===== src/rtl/alu_pkg.sv =====
// Shared types for the pipelined ALU: opcode map and status flag layout.
package alu_pkg;

    typedef enum logic [2:0] {
        OP_ADD  = 3'b000,
        OP_SUB  = 3'b001,
        OP_INC  = 3'b010,
        OP_DEC  = 3'b011,
        OP_PASS = 3'b100,
        OP_NOT  = 3'b101,
        OP_OR   = 3'b110,
        OP_AND  = 3'b111
    } alu_op_e;

    // Packed so that {n, z, c, v} maps directly onto the 4-bit flags bus.
    typedef struct packed {
        logic n;
        logic z;
        logic c;
        logic v;
    } alu_flags_t;

    // Increment/decrement reuse the add/subtract datapath with a constant 1.
    function automatic logic uses_const_one(input alu_op_e op);
        return (op == OP_INC) || (op == OP_DEC);
    endfunction

endpackage


===== src/rtl/alu_core.sv =====
// Combinational ALU: maps (a, b, op) to a WIDTH-bit result and status flags.
// Arithmetic is done one bit wider so the top bit gives carry/borrow directly.
module alu_core
    import alu_pkg::*;
#(
    parameter int WIDTH = 32
) (
    input  logic [WIDTH-1:0] a_i,
    input  logic [WIDTH-1:0] b_i,
    input  alu_op_e          op_i,
    output logic [WIDTH-1:0] result_o,
    output alu_flags_t       flags_o
);

    logic [WIDTH-1:0] operand_s;
    logic [WIDTH:0]   sum_s;
    logic [WIDTH:0]   diff_s;
    logic             add_ovf_s;
    logic             sub_ovf_s;
    logic [WIDTH-1:0] res_s;
    logic             carry_s;
    logic             ovf_s;

    // Second operand selection and the shared add/subtract datapath.
    always_comb begin
        if (uses_const_one(op_i)) begin
            operand_s = {{(WIDTH-1){1'b0}}, 1'b1};
        end else begin
            operand_s = b_i;
        end
        sum_s  = {1'b0, a_i} + {1'b0, operand_s};
        diff_s = {1'b0, a_i} - {1'b0, operand_s};
        // Signed overflow: operands agree in sign (add) or differ (sub) and
        // the result sign departs from operand A.
        add_ovf_s = (a_i[WIDTH-1] == operand_s[WIDTH-1]) && (sum_s[WIDTH-1] != a_i[WIDTH-1]);
        sub_ovf_s = (a_i[WIDTH-1] != operand_s[WIDTH-1]) && (diff_s[WIDTH-1] != a_i[WIDTH-1]);
    end

    // Opcode decode into result, carry/borrow and overflow.
    always_comb begin
        res_s   = {WIDTH{1'b0}};
        carry_s = 1'b0;
        ovf_s   = 1'b0;
        case (op_i)
            OP_ADD, OP_INC: begin
                res_s   = sum_s[WIDTH-1:0];
                carry_s = sum_s[WIDTH];
                ovf_s   = add_ovf_s;
            end
            OP_SUB, OP_DEC: begin
                // Bit WIDTH of the wide difference is set exactly when a < operand.
                res_s   = diff_s[WIDTH-1:0];
                carry_s = diff_s[WIDTH];
                ovf_s   = sub_ovf_s;
            end
            OP_PASS: res_s = a_i;
            OP_NOT:  res_s = ~a_i;
            OP_OR:   res_s = a_i | b_i;
            OP_AND:  res_s = a_i & b_i;
            default: begin
                res_s   = {WIDTH{1'b0}};
                carry_s = 1'b0;
                ovf_s   = 1'b0;
            end
        endcase
    end

    // Assemble the output result and flag bundle.
    always_comb begin
        result_o   = res_s;
        flags_o.n  = res_s[WIDTH-1];
        flags_o.z  = (res_s == {WIDTH{1'b0}});
        flags_o.c  = carry_s;
        flags_o.v  = ovf_s;
    end

endmodule


===== src/rtl/alu_pipe.sv =====
// Two-stage pipelined ALU with valid/ready request handshake and a result
// handshake that honours downstream backpressure. S1 holds the captured
// request, S2 holds the computed result and flags, which drive the outputs.
module alu_pipe
    import alu_pkg::*;
#(
    parameter int WIDTH = 32
) (
    input  logic             clk,
    input  logic             rst_n,
    input  logic             enable,
    input  logic [WIDTH-1:0] A,
    input  logic [WIDTH-1:0] B,
    input  logic [2:0]       opcode,
    output logic             ready,
    output logic [WIDTH-1:0] result,
    output logic [3:0]       flags,
    output logic             ack,
    input  logic             ack_ready
);

    // Stage 1: captured request
    logic             s1_valid_q, s1_valid_d;
    logic [WIDTH-1:0] s1_a_q, s1_a_d;
    logic [WIDTH-1:0] s1_b_q, s1_b_d;
    alu_op_e          s1_op_q, s1_op_d;

    // Stage 2: computed result, cleared whenever empty so outputs read 0
    logic             s2_valid_q, s2_valid_d;
    logic [WIDTH-1:0] s2_result_q, s2_result_d;
    alu_flags_t       s2_flags_q, s2_flags_d;

    // Handshake terms
    logic             s2_load_possible_s;
    logic             ready_s;
    logic             accept_s;
    logic             s2_load_s;
    logic             retire_s;

    // ALU output for the S1 entry
    logic [WIDTH-1:0] core_result_s;
    alu_flags_t       core_flags_s;

    alu_core #(
        .WIDTH (WIDTH)
    ) u_core (
        .a_i      (s1_a_q),
        .b_i      (s1_b_q),
        .op_i     (s1_op_q),
        .result_o (core_result_s),
        .flags_o  (core_flags_s)
    );

    // Handshake decode: S2 can take a new entry if empty or retiring now.
    always_comb begin
        s2_load_possible_s = !s2_valid_q || ack_ready;
        ready_s            = !s1_valid_q || s2_load_possible_s;
        accept_s           = enable && ready_s;
        s2_load_s          = s1_valid_q && s2_load_possible_s;
        retire_s           = s2_valid_q && ack_ready;
    end

    // Stage 1 next state: load on accept, otherwise empty out when advancing.
    always_comb begin
        s1_valid_d = s1_valid_q;
        s1_a_d     = s1_a_q;
        s1_b_d     = s1_b_q;
        s1_op_d    = s1_op_q;
        if (accept_s) begin
            s1_valid_d = 1'b1;
            s1_a_d     = A;
            s1_b_d     = B;
            s1_op_d    = alu_op_e'(opcode);
        end else if (s2_load_s) begin
            s1_valid_d = 1'b0;
        end else begin
            s1_valid_d = s1_valid_q;
        end
    end

    // Stage 2 next state: load from the core, clear on retire, else hold.
    always_comb begin
        s2_valid_d  = s2_valid_q;
        s2_result_d = s2_result_q;
        s2_flags_d  = s2_flags_q;
        if (s2_load_s) begin
            s2_valid_d  = 1'b1;
            s2_result_d = core_result_s;
            s2_flags_d  = core_flags_s;
        end else if (retire_s) begin
            s2_valid_d  = 1'b0;
            s2_result_d = {WIDTH{1'b0}};
            s2_flags_d  = 4'b0000;
        end else begin
            s2_valid_d  = s2_valid_q;
        end
    end

    // Pipeline registers with asynchronous reset discarding both stages.
    always_ff @(posedge clk or negedge rst_n) begin
        if (!rst_n) begin
            s1_valid_q  <= 1'b0;
            s1_a_q      <= {WIDTH{1'b0}};
            s1_b_q      <= {WIDTH{1'b0}};
            s1_op_q     <= OP_ADD;
            s2_valid_q  <= 1'b0;
            s2_result_q <= {WIDTH{1'b0}};
            s2_flags_q  <= 4'b0000;
        end else begin
            s1_valid_q  <= s1_valid_d;
            s1_a_q      <= s1_a_d;
            s1_b_q      <= s1_b_d;
            s1_op_q     <= s1_op_d;
            s2_valid_q  <= s2_valid_d;
            s2_result_q <= s2_result_d;
            s2_flags_q  <= s2_flags_d;
        end
    end

    assign ready  = ready_s;
    assign ack    = s2_valid_q;
    assign result = s2_result_q;
    assign flags  = s2_flags_q;

endmodule


===== config.mk =====
export PLATFORM = asap7
export DESIGN_NAME = alu_pipe
export DESIGN_NICKNAME = d
export VERILOG_FILES = /design/src/rtl/alu_pkg.sv /design/src/rtl/alu_core.sv /design/src/rtl/alu_pipe.sv
export SDC_FILE = /design/constraint.sdc
export NUM_CORES = 1
export LEC_CHECK = 0
export BUFFER_PORTS_ARGS = -buffer_cell BUFx2_ASAP7_75t_R
export CORE_ASPECT_RATIO = 0.5
export CORE_UTILIZATION = 45
export CORNER = TC
export CTS_CLUSTER_DIAMETER = 50
export DETAILED_ROUTE_END_ITERATION = 6
export GPL_TIMING_DRIVEN = 0
export PLACE_DENSITY_LB_ADDON = 0.25
export REMOVE_ABC_BUFFERS = 1
export SETUP_SLACK_MARGIN = 40.0
export SKIP_CTS_REPAIR_TIMING = 1
export SLEW_MARGIN = 20
export SYNTH_ARGS = -nofsm -noshare
export SYNTH_HDL_FRONTEND = slang
export SYNTH_SLANG_ARGS = --single-unit

===== constraint.sdc =====
# times in ps, capacitances in fF
create_clock -name clk -period 1627 [get_ports clk]
set_input_delay 81.35 -clock clk [delete_from_list [all_inputs] [get_ports clk]]
set_output_delay 81.35 -clock clk [all_outputs]
set_load 1 [all_outputs]

==> results of run 1 <==
## worst max-delay path, cell delays in order, from the launching register on
cell and delay (ps):
DFFASRHQNx1 70, BUFx6f 31, BUFx6f 27, BUFx6f 24
INVx3 60, AO21x1 60, INVx1 21, FAx1 45
INVx1 26, NAND2x1 16, AOI221x1 25, OR5x1 62
AND2x2 33, XNOR2x1 22, AOI221x1 26, OA21x2 31
AND5x1 42, AND5x1 48, AND5x1 45, AO31x2 23
## cell usage in the layout (no fill, tap or decap), types with 7 or more instances in the layout
master	instances
AO21x1	197
NOR2x1	122
INVx1	112
BUFx2	107
DFFASRHQNx1	104
TIEHIx1	104
AND2x2	66
XNOR2x2	64
NAND2x1	62
OR2x2	60
OA211x2	55
OA21x2	53
AND3x1	42
OR3x1	33
OAI22x1	30
OAI21x1	30
AND4x1	29
OR4x1	28
AOI21x1	26
MAJx2	24
BUFx6f	22
AO22x1	21
AO221x1	19
AO32x1	18
AOI211x1	18
XOR2x2	11
AO211x2	11
AOI221x1	10
BUFx8	9
BUFx16f	9
NOR3x1	8
AO31x2	7
## area by class of cell
cell class,instances,area [um2]
fillers,1989,193
flip-flops and latches,104,39.4
clock inverters,7,1.15
multi-input cells,1095,121
repair buffers,140,14.3
tie cells,104,4.55
inverters,115,5.10
clock buffers,9,1.57
well taps,128,3.73
## metal layers
| layer | vias to the layer above | part of all wire | global-route usage |
|---|---|---|---|
| M1 | 5300 | - | - |
| M2 | 8102 | 0.38 | 0.278 |
| M3 | 1025 | 0.47 | 0.222 |
| M4 | 158 | 0.11 | 0.0226 |
| M5 | 4 | 0.034 | 0.0256 |
| M6 | 0 | 0.00067 | 0 |
| M7 | - | 0 | 0 |
## cell families (layout without fill, tap and decap cells)
family | after synthesis | count (layout)
and+or+nand+nor | 466 | 466
AOI/OAI and AO/OA | 525 | 525
other | 1 | 104
DFF | 104 | 104
xor gates and xnor gates | 78 | 78
adders and majority gates | 26 | 26
buffers and inverters | 244 | 271
## how the worst max path moves through the flow
stage | start | end | slack (ps) | cells after the start
finish | s1_op_q[1]$_DFFE_PN0P_ | flags[2]$_DFFE_PN0P_ | 833 | 19
global route | s1_op_q[1]$_DFFE_PN0P_ | flags[2]$_DFFE_PN0P_ | 815 | 19
CTS | s1_op_q[1]$_DFFE_PN0P_ | flags[2]$_DFFE_PN0P_ | 860 | 19
detailed placement | s1_op_q[1]$_DFFE_PN0P_ | flags[2]$_DFFE_PN0P_ | 867 | 19
global placement | s1_op_q[2]$_DFFE_PN0P_ | flags[2]$_DFFE_PN0P_ | 308 | 16
floorplan | s1_op_q[2]$_DFFE_PN0P_ | flags[2]$_DFFE_PN0P_ | 586 | 15
## registers in the layout, summed over array words and instances, names as in the netlist
register / cells
s1_valid_q: 1
result: 32
s1_a_q: 32
ack: 1
s1_b_q: 32
s1_op_q: 3
flags: 3
## metrics by stage
step	area (um2)	power [mW]	setup WS [ps]	util	hold WS (ps)
after floorplan	170	0.343	586	-	54.8
after global placement	182	0.393	308	0.473	57.1
after detailed placement	188	0.401	867	0.490	57.2
after CTS	191	0.455	860	0.497	28.1
after global routing	191	0.472	815	0.497	29.6
final	191	0.456	833	0.497	29.3
## power by group through the flow
stage | Clock [mW] | Sequential (mW) | Combinational [mW]
2_1_floorplan | 0 | 0.111 | 0.232
3_3_place_gp | 0 | 0.116 | 0.277
3_5_place_dp | 0 | 0.110 | 0.292
4_1_cts | 0.0541 | 0.108 | 0.292
5_1_grt | 0.0566 | 0.110 | 0.306
6_report | 0.0532 | 0.108 | 0.295
==> results.md, run 1 <==
- Status: complete, no violations
- Clk buf depth: 2
- Die width: 29.9 um
- # rows: 51
- Placed Instances: 1686
- R2r startpoint: s1_op_q[1]$_DFFE_PN0P_
- Net Sw Frac: 0.459
- Fin Setup TNS: 0 ps
- Diodes inserted: 0
- Reg power frac: 0.237
- CP startpoint kind: flip-flop
- Syn-to-layout area delta: 8.84%
- Min cycle time layout: 794 ps
- Crit-path max FO: 57
- Top-count cell post-synth: AO21x1
- Final Setup Violations: 0
- M3 wire length: 2.14 mm
- CP endpoint kind: flip-flop
- Leak pwr: 133 nW
- RSZ-0062 raised after global routing: no
- #FFs+latches synth: 104
- Die H: 16.0 um
- Final HPWL from detailed placement: 3.49 mm
- Clk network pwr share: 0.117
- Routed WL: 4.51 mm
- Synth warnings: 1
- Clock transition at the registers of the reported paths: 23 ps
- Most frequent cells after synthesis: AO21x1 (198), NOR2x1 (122), BUFx2 (118)
- Cells on worst reg2reg path: 19
- GPL Wtd Cong: 0.609
- Post-layout nets: 1642
- M4 wire len: 480 um
- CTS root buf: BUFx8
- Async SR Flop Fraction: 1.00
- Core area: 384 um2
- Synthesized-area fraction occupied by and/or/nand/nor cells: 0.244
- Vias in the first global route: 12800
- Layout Skew: 5.35 ps
- Die area: 477 um2
- Hold crit path type: input port to asynchronous set/reset pin
- Synthesized cell area: 175 um2
- CTS sink cnt: 104
- R2r setup slk: 833 ps
- Pin count of the biggest net entering global routing: 58
- Final hold violations: 0
- Routed Antenna Nets: 0
- Yosys top cell by area: DFFASRHQNx1
- WP data arrival: 837 ps
- Global-route wire length before repair: 6.85 mm
- Vias: 14600
- WL M2: 1.73 mm
- Area share of fa/ha/maj cells after synthesis: 0.0203
- Synth Flop Type: DFFASRHQNx1
- Synthesized instance count: 1444
- Share of cells above drive strength 1: 0.339
- VDD IR max: 0.691 mV
- Worst skew pair latency: 62 ps
- Sequential share of the synthesized area: 0.225
- Slew Limit Fails: 0
- IO Port Bufs: 108
- Period Utilization, post-route: 0.488
- Worst slew margin: 0.285
- Post-synthesis compound-gate area fraction: 0.354
- Initial DRC Count: 474
- Cts bufs inserted: 9
- CP required: 1669 ps
- # H-tree levels: 3
- Library cells used by synthesis: 47
- Worst-margin pin slew: 229 ps
- 1st-pass router iterations: 4
- CTS tree: done
- DRC Markers: 0
- Internal Power: 246 uW
- Fmax: 1260 MHz
- Top cell type's share of synthesized area: 0.225
- Gr ovfl total: 0
- XOR/XNOR Fraction of Synth Area: 0.0716
- Vias per cell: 8.57
- Logic pwr share: 0.646
- DR WL/cell: 2.65 um
- P_sw: 209 uW
- Crit path kind: flip-flop to flip-flop
- Top cells by area, synth: DFFASRHQNx1 (22%), AO21x1 (9.9%), NOR2x1 (6.1%)
- Post-Layout Cell Count: 1702
- Starting Density: 0.457
- GR Util All Layers: 0.113
- Number of I/O pins: 109
- Main combinational cell family by area after synthesis: compound AO/OA/AOI/OAI gates
- Maxcap violations: 0
- PwrDens: 2390 nW/um2
- Syn_area_per_cell: 0.121 um2
- Critical R2R Capture: flags[2]$_DFFE_PN0P_
Note: power is estimated with default switching activity, not from simulation.
==> inputs of run 2 (changes only) <==
==> constraint.sdc (replaced) <==
# times in ps, capacitances in fF
create_clock -name clk -period 640 [get_ports clk]
set_input_delay 32 -clock clk [delete_from_list [all_inputs] [get_ports clk]]
set_output_delay 32 -clock clk [all_outputs]
set_load 1 [all_outputs]
==> run 2 against run 1 <==
Effect of this change:
- the run now ends with setup timing unresolved
- global-route usage stayed put
- clock power grew to 2.5 times the previous value
- clock-buffer cell count stayed put
- first-iteration DRC count is 8.0% higher
- critical path depth is 3 lower
- sequential power grew to 2.5 times the previous value
- cell area is 5.3% higher
- largest cell class unchanged
==> results.md, run 2 (synthesized netlist as in run 1, its figures left out) <==
- Final hold violations: 0
- WP data arrival: 696 ps
- Final HPWL from detailed placement: 3.49 mm
- CP required: 682 ps
- Starting Density: 0.457
- Internal Power: 649 uW
- Reg power frac: 0.229
- Period Utilization, post-route: 1.02
- # H-tree levels: 3
- Final Setup Violations: 1
- Slew Limit Fails: 0
- Worst skew pair latency: 62 ps
- DR WL/cell: 2.60 um
- Global route hottest layer: M2
- Commonest cells after routing, fill and taps aside: AO21x1 (195), BUFx2 (178), NOR2x1 (122)
- Worst slew margin: 0.518
- Global Route M4 Usage: 0.0226
- CTS tree: done
- Crit path kind: flip-flop to flip-flop
- Number of I/O pins: 109
- Hold slack: 3.44 ps
- Logic pwr share: 0.658
- Clock transition at the registers of the reported paths: 26 ps
- Crit-path max FO: 44
- M3 Use GR: 0.222
- Vias: 15400
- Syn-to-layout area delta: 14.6%
- Maxcap violations: 0
- Status: finished with violations
- Register Area: 39.4 um2
- PwrDens: 5960 nW/um2
- CP endpoint kind: flip-flop
- CTS root buf: BUFx8
- Vias per cell: 8.51
- CP startpoint kind: flip-flop
- Global Route M2 Usage: 0.278
- Pin count of the biggest net entering global routing: 58
- Net Sw Frac: 0.457
- Die H: 16.0 um
- Core area: 384 um2
- Die width: 29.9 um
- P_sw: 547 uW
- Initial DRC Count: 512
- Diodes inserted: 0
- Pre-CTS WS: -120 ps
- DRC Markers: 0
- Global-route wire length before repair: 6.85 mm
- CTS sink cnt: 104
- 1st-pass router iterations: 4
- Worst-margin pin slew: 154 ps
- Vias in the first global route: 12800
- Hold crit path type: input port to flip-flop
- Most common cell after layout, fill and taps aside: AO21x1
- Routed WL: 4.71 mm
- Gr ovfl total: 0
- Placed Instances: 1686
- RSZ-0062 raised after global routing: yes
- Leak pwr: 144 nW
- Share of cells above drive strength 1: 0.385
- # fillers: 2026
- Layout Skew: 5.79 ps
- GPL Wtd Cong: 0.609
- Post-layout nets: 1752
- IO Port Bufs: 108
- Clk network pwr share: 0.113
- Post-Layout Cell Count: 1812
- Multi-input logic area: 122 um2
- Failing checks: setup timing
- # rows: 51
- Die area: 477 um2
- Cts bufs inserted: 9
- Setup WS post-layout: -13.7 ps
- Min cycle time layout: 654 ps
- GR Util All Layers: 0.113
- Routed Antenna Nets: 0
- Fmax: 1530 MHz
- Clk buf depth: 2
- VDD IR max: 1.75 mV
==> run 2: power groups by stage <==
| stage | Clock (mW) | Combinational [mW] | Sequential [mW] |
|---|---|---|---|
| after CTS | 0.138 | 0.743 | 0.275 |
| after global routing | 0.144 | 0.814 | 0.278 |
| after floorplan | 0 | 0.590 | 0.282 |
| final | 0.135 | 0.787 | 0.274 |
| after detailed placement | 0 | 0.741 | 0.279 |
| after global placement | 0 | 0.703 | 0.295 |
==> run 2: final timing paths <==
kind                                         from                     end  cells after the start  slack [ps]
max in group asynchronous                   rst_n  s1_b_q[20]$_DFFE_PN0P_                      4         547
min reg2reg                result[31]$_DFFE_PN0P_  result[31]$_DFFE_PN0P_                      1          57
max reg2reg                s1_op_q[1]$_DFFE_PN0P_    flags[2]$_DFFE_PN0P_                     16         -14
min                                         A[30]  s1_a_q[30]$_DFFE_PN0P_                      3           3
min in group asynchronous                   rst_n   result[2]$_DFFE_PN0P_                      3          12
max                        s1_op_q[1]$_DFFE_PN0P_    flags[2]$_DFFE_PN0P_                     16         -14
==> run 2: layout make-up <==
type	instances	share of cell area
sequential	104	0.196
clock buffer	9	0.00784
multi-input combinational	1095	0.606
tie	104	0.0227
timing repair inverter	3	0.00174
clock inverter	7	0.00574
timing repair buffer	247	0.115
inverter	115	0.0266
tap	128	0.0186
==> run 2: per-layer routing <==
metal,wire length [um],part of all wire
M2,1770,0.38
M3,2260,0.48
M4,544,0.12
M5,125,0.027
M6,4,0.00085
M7,0,0
==> run 2: through the flow <==
step	total power, mW	instance area [um2]	TNS [ps]	util
CTS	1.16	191	-1057	0.497
detailed placement	1.02	188	-917	0.490
finish	1.20	201	-13.7	0.523
global placement	0.998	182	-18387	0.473
global route	1.24	201	-16.6	0.523
floorplan	0.872	170	-9419	-
==> run 2: critical path: stages (launching register included) <==
cell and delay, ps:
DFFASRHQNx1 68, BUFx6f 27, BUFx12f 22, BUFx12f 23, INVx13 13, BUFx3 18, AND2x6 36, AOI211x1 44
OA211x2 61, OR5x1 56, AO21x1 30, AND4x1 22, AO22x1 32, XNOR2x2 33, OA211x2 27, AND5x2 42
AO31x2 21
==> inputs of run 3 (changes only) <==
--- a/config.mk
+++ b/config.mk
@@ -13,6 +13,7 @@
 export DETAILED_ROUTE_END_ITERATION = 6
 export GPL_TIMING_DRIVEN = 0
 export PLACE_DENSITY_LB_ADDON = 0.25
+export RECOVER_POWER = 50
 export REMOVE_ABC_BUFFERS = 1
 export SETUP_SLACK_MARGIN = 40.0
 export SKIP_CTS_REPAIR_TIMING = 1
==> constraint.sdc (replaced) <==
# times in ps, capacitances in fF
create_clock -name clk -period 757 [get_ports clk]
set_input_delay 37.85 -clock clk [delete_from_list [all_inputs] [get_ports clk]]
set_output_delay 37.85 -clock clk [all_outputs]
set_load 1 [all_outputs]
==> run 3 against run 2 <==
Effect of this change:
- the run now ends clean
- register-to-register slack improved by 70 ps
- global-route usage did not move
- highest routed layer unchanged
- critical endpoint unchanged
- largest cell class unchanged
- sequential share of layout area rose by 0.48 points
- core utilization fell by 1.3 points
- setup slack improved by 70 ps
==> results.md, run 3 (synthesized netlist as in run 1, its figures left out) <==
- Status: complete, no violations
- Number of I/O pins: 109
- Clk buf depth: 2
- Die width: 29.9 um
- WL M2: 1.74 mm
- Share of cells above drive strength 1: 0.370
- Initial DRC Count: 483
- # H-tree levels: 3
- Die area: 477 um2
- Slew Limit Fails: 0
- CTS tree: done
- Post-layout nets: 1716
- Min cycle time layout: 701 ps
- Crit path kind: flip-flop to flip-flop
- Worst-margin pin slew: 200 ps
- VDD IR max: 1.45 mV
- Critical R2R Capture: flags[2]$_DFFE_PN0P_
- RSZ-0062 raised after global routing: no
- Global-route wire length before repair: 6.85 mm
- Hold slack: 8.74 ps
- WP data arrival: 743 ps
- Clock transition at the registers of the reported paths: 23 ps
- Pre-CTS WS: -3.46 ps
- M3 wire length: 2.19 mm
- GR Util All Layers: 0.113
- Starting Density: 0.457
- CTS sink cnt: 104
- # rows: 51
- Core area: 384 um2
- R2r startpoint: s1_op_q[2]$_DFFE_PN0P_
- Crit-path max FO: 21
- DRC Markers: 0
- Maxcap violations: 0
- # fillers: 2019
- Fin util: 0.511
- GPL Wtd Cong: 0.609
- Worst slew margin: 0.377
- Vias per cell: 8.48
- Final hold violations: 0
- Routed WL: 4.57 mm
- Cts bufs inserted: 9
- Gr ovfl total: 0
- Vias: 15100
- Pin count of the biggest net entering global routing: 58
- Layout Skew: 5.29 ps
- Hold crit path type: input port to asynchronous set/reset pin
- IO Port Bufs: 108
- Final Setup Violations: 0
- Die H: 16.0 um
- Commonest cells after routing, fill and taps aside: AO21x1 (196), BUFx2 (179), NOR2x1 (122)
- Pwr Total: 989 uW
- Vias in the first global route: 12800
- Routed Antenna Nets: 0
- Fin Setup TNS: 0 ps
- PwrDens: 5050 nW/um2
- R2r setup slk: 56 ps
- Setup WS post-layout: 56.3 ps
- DR WL/cell: 2.57 um
- Leak pwr: 138 nW
- Fmax: 1430 MHz
- Cells on worst reg2reg path: 20
- Final HPWL from detailed placement: 3.49 mm
- CP startpoint kind: flip-flop
- Syn-to-layout area delta: 11.8%
- CP endpoint kind: flip-flop
- Most common cell after layout, fill and taps aside: AO21x1
- CP required: 800 ps
- Worst skew pair latency: 62 ps
- M4 wire len: 511 um
- Diodes inserted: 0
- CTS root buf: BUFx8
- 1st-pass router iterations: 5
- Period Utilization, post-route: 0.926
==> run 3: cell count changes in the layout (fill, tap and decap cells not counted), moves of 3 or more <==
| cell | change |
|---|---|
| BUFx6f | +3 |
| BUFx4 | -3 |
| BUFx3 | -29 |
| AND5x1 | +3 |
| AND5x2 | -3 |
| BUFx12f | -3 |
==> run 3: where the power goes <==
part	switching (mW)	internal [mW]
registers	0.0534	0.179
clock network	0.0675	0.0471
logic	0.333	0.309
==> run 3: worst max-delay path, cell delays in order (launching register included) <==
cell and delay [ps]:
DFFASRHQNx1 67, BUFx6f 30, BUFx6f 27, INVx3 19
BUFx16f 26, BUFx12f 21, OA21x2 32, NOR2x1 16
FAx1 37, INVx1 23, NAND2x1 16, AOI221x1 25
OR5x1 58, AND2x2 32, XNOR2x1 22, AOI221x1 26
OA21x2 31, AND5x1 41, AND5x1 48, AND5x1 45
AO31x2 23
==> run 3: cell type report <==
type	instances	area (um2)	share of cell area
Clock buffer	9	1.57	0.00803
Multi-Input combinational cell	1095	121	0.618
Timing Repair inverter	1	0.117	0.000595
Tap cell	128	3.73	0.0190
Tie cell	104	4.55	0.0232
Clock inverter	7	1.15	0.00588
Inverter	115	5.26	0.0269
Sequential cell	104	39.4	0.201
Timing Repair Buffer	213	19.1	0.0975
==> run 3: worst max path at each step <==
| stage | from | end | slack, ps | cells after the start |
|---|---|---|---|---|
| 2_1_floorplan | s1_op_q[2]$_DFFE_PN0P_ | flags[2]$_DFFE_PN0P_ | -284 | 15 |
| 3_3_place_gp | s1_op_q[2]$_DFFE_PN0P_ | flags[2]$_DFFE_PN0P_ | -562 | 16 |
| 3_5_place_dp | s1_op_q[1]$_DFFE_PN0P_ | flags[2]$_DFFE_PN0P_ | -3 | 19 |
| 4_1_cts | s1_op_q[1]$_DFFE_PN0P_ | flags[2]$_DFFE_PN0P_ | -10 | 19 |
| 5_1_grt | s1_op_q[2]$_DFFE_PN0P_ | flags[2]$_DFFE_PN0P_ | 41 | 20 |
| 6_report | s1_op_q[2]$_DFFE_PN0P_ | flags[2]$_DFFE_PN0P_ | 56 | 20 |
==> run 3: routing by layer <==
metal,share of wire,vias to the layer above,global-route usage
M7,0,-,0
M6,0.00022,0,0
M5,0.028,4,0.0256
M4,0.11,161,0.0226
M3,0.48,1158,0.222
M2,0.38,8296,0.278
M1,-,5448,-
==> run 3: through the flow <==
step,cells,instance area [um2]
2_1_floorplan,1418,170
3_3_place_gp,1654,182
3_5_place_dp,1686,188
4_1_cts,1702,191
5_1_grt,1776,196
6_report,1776,196
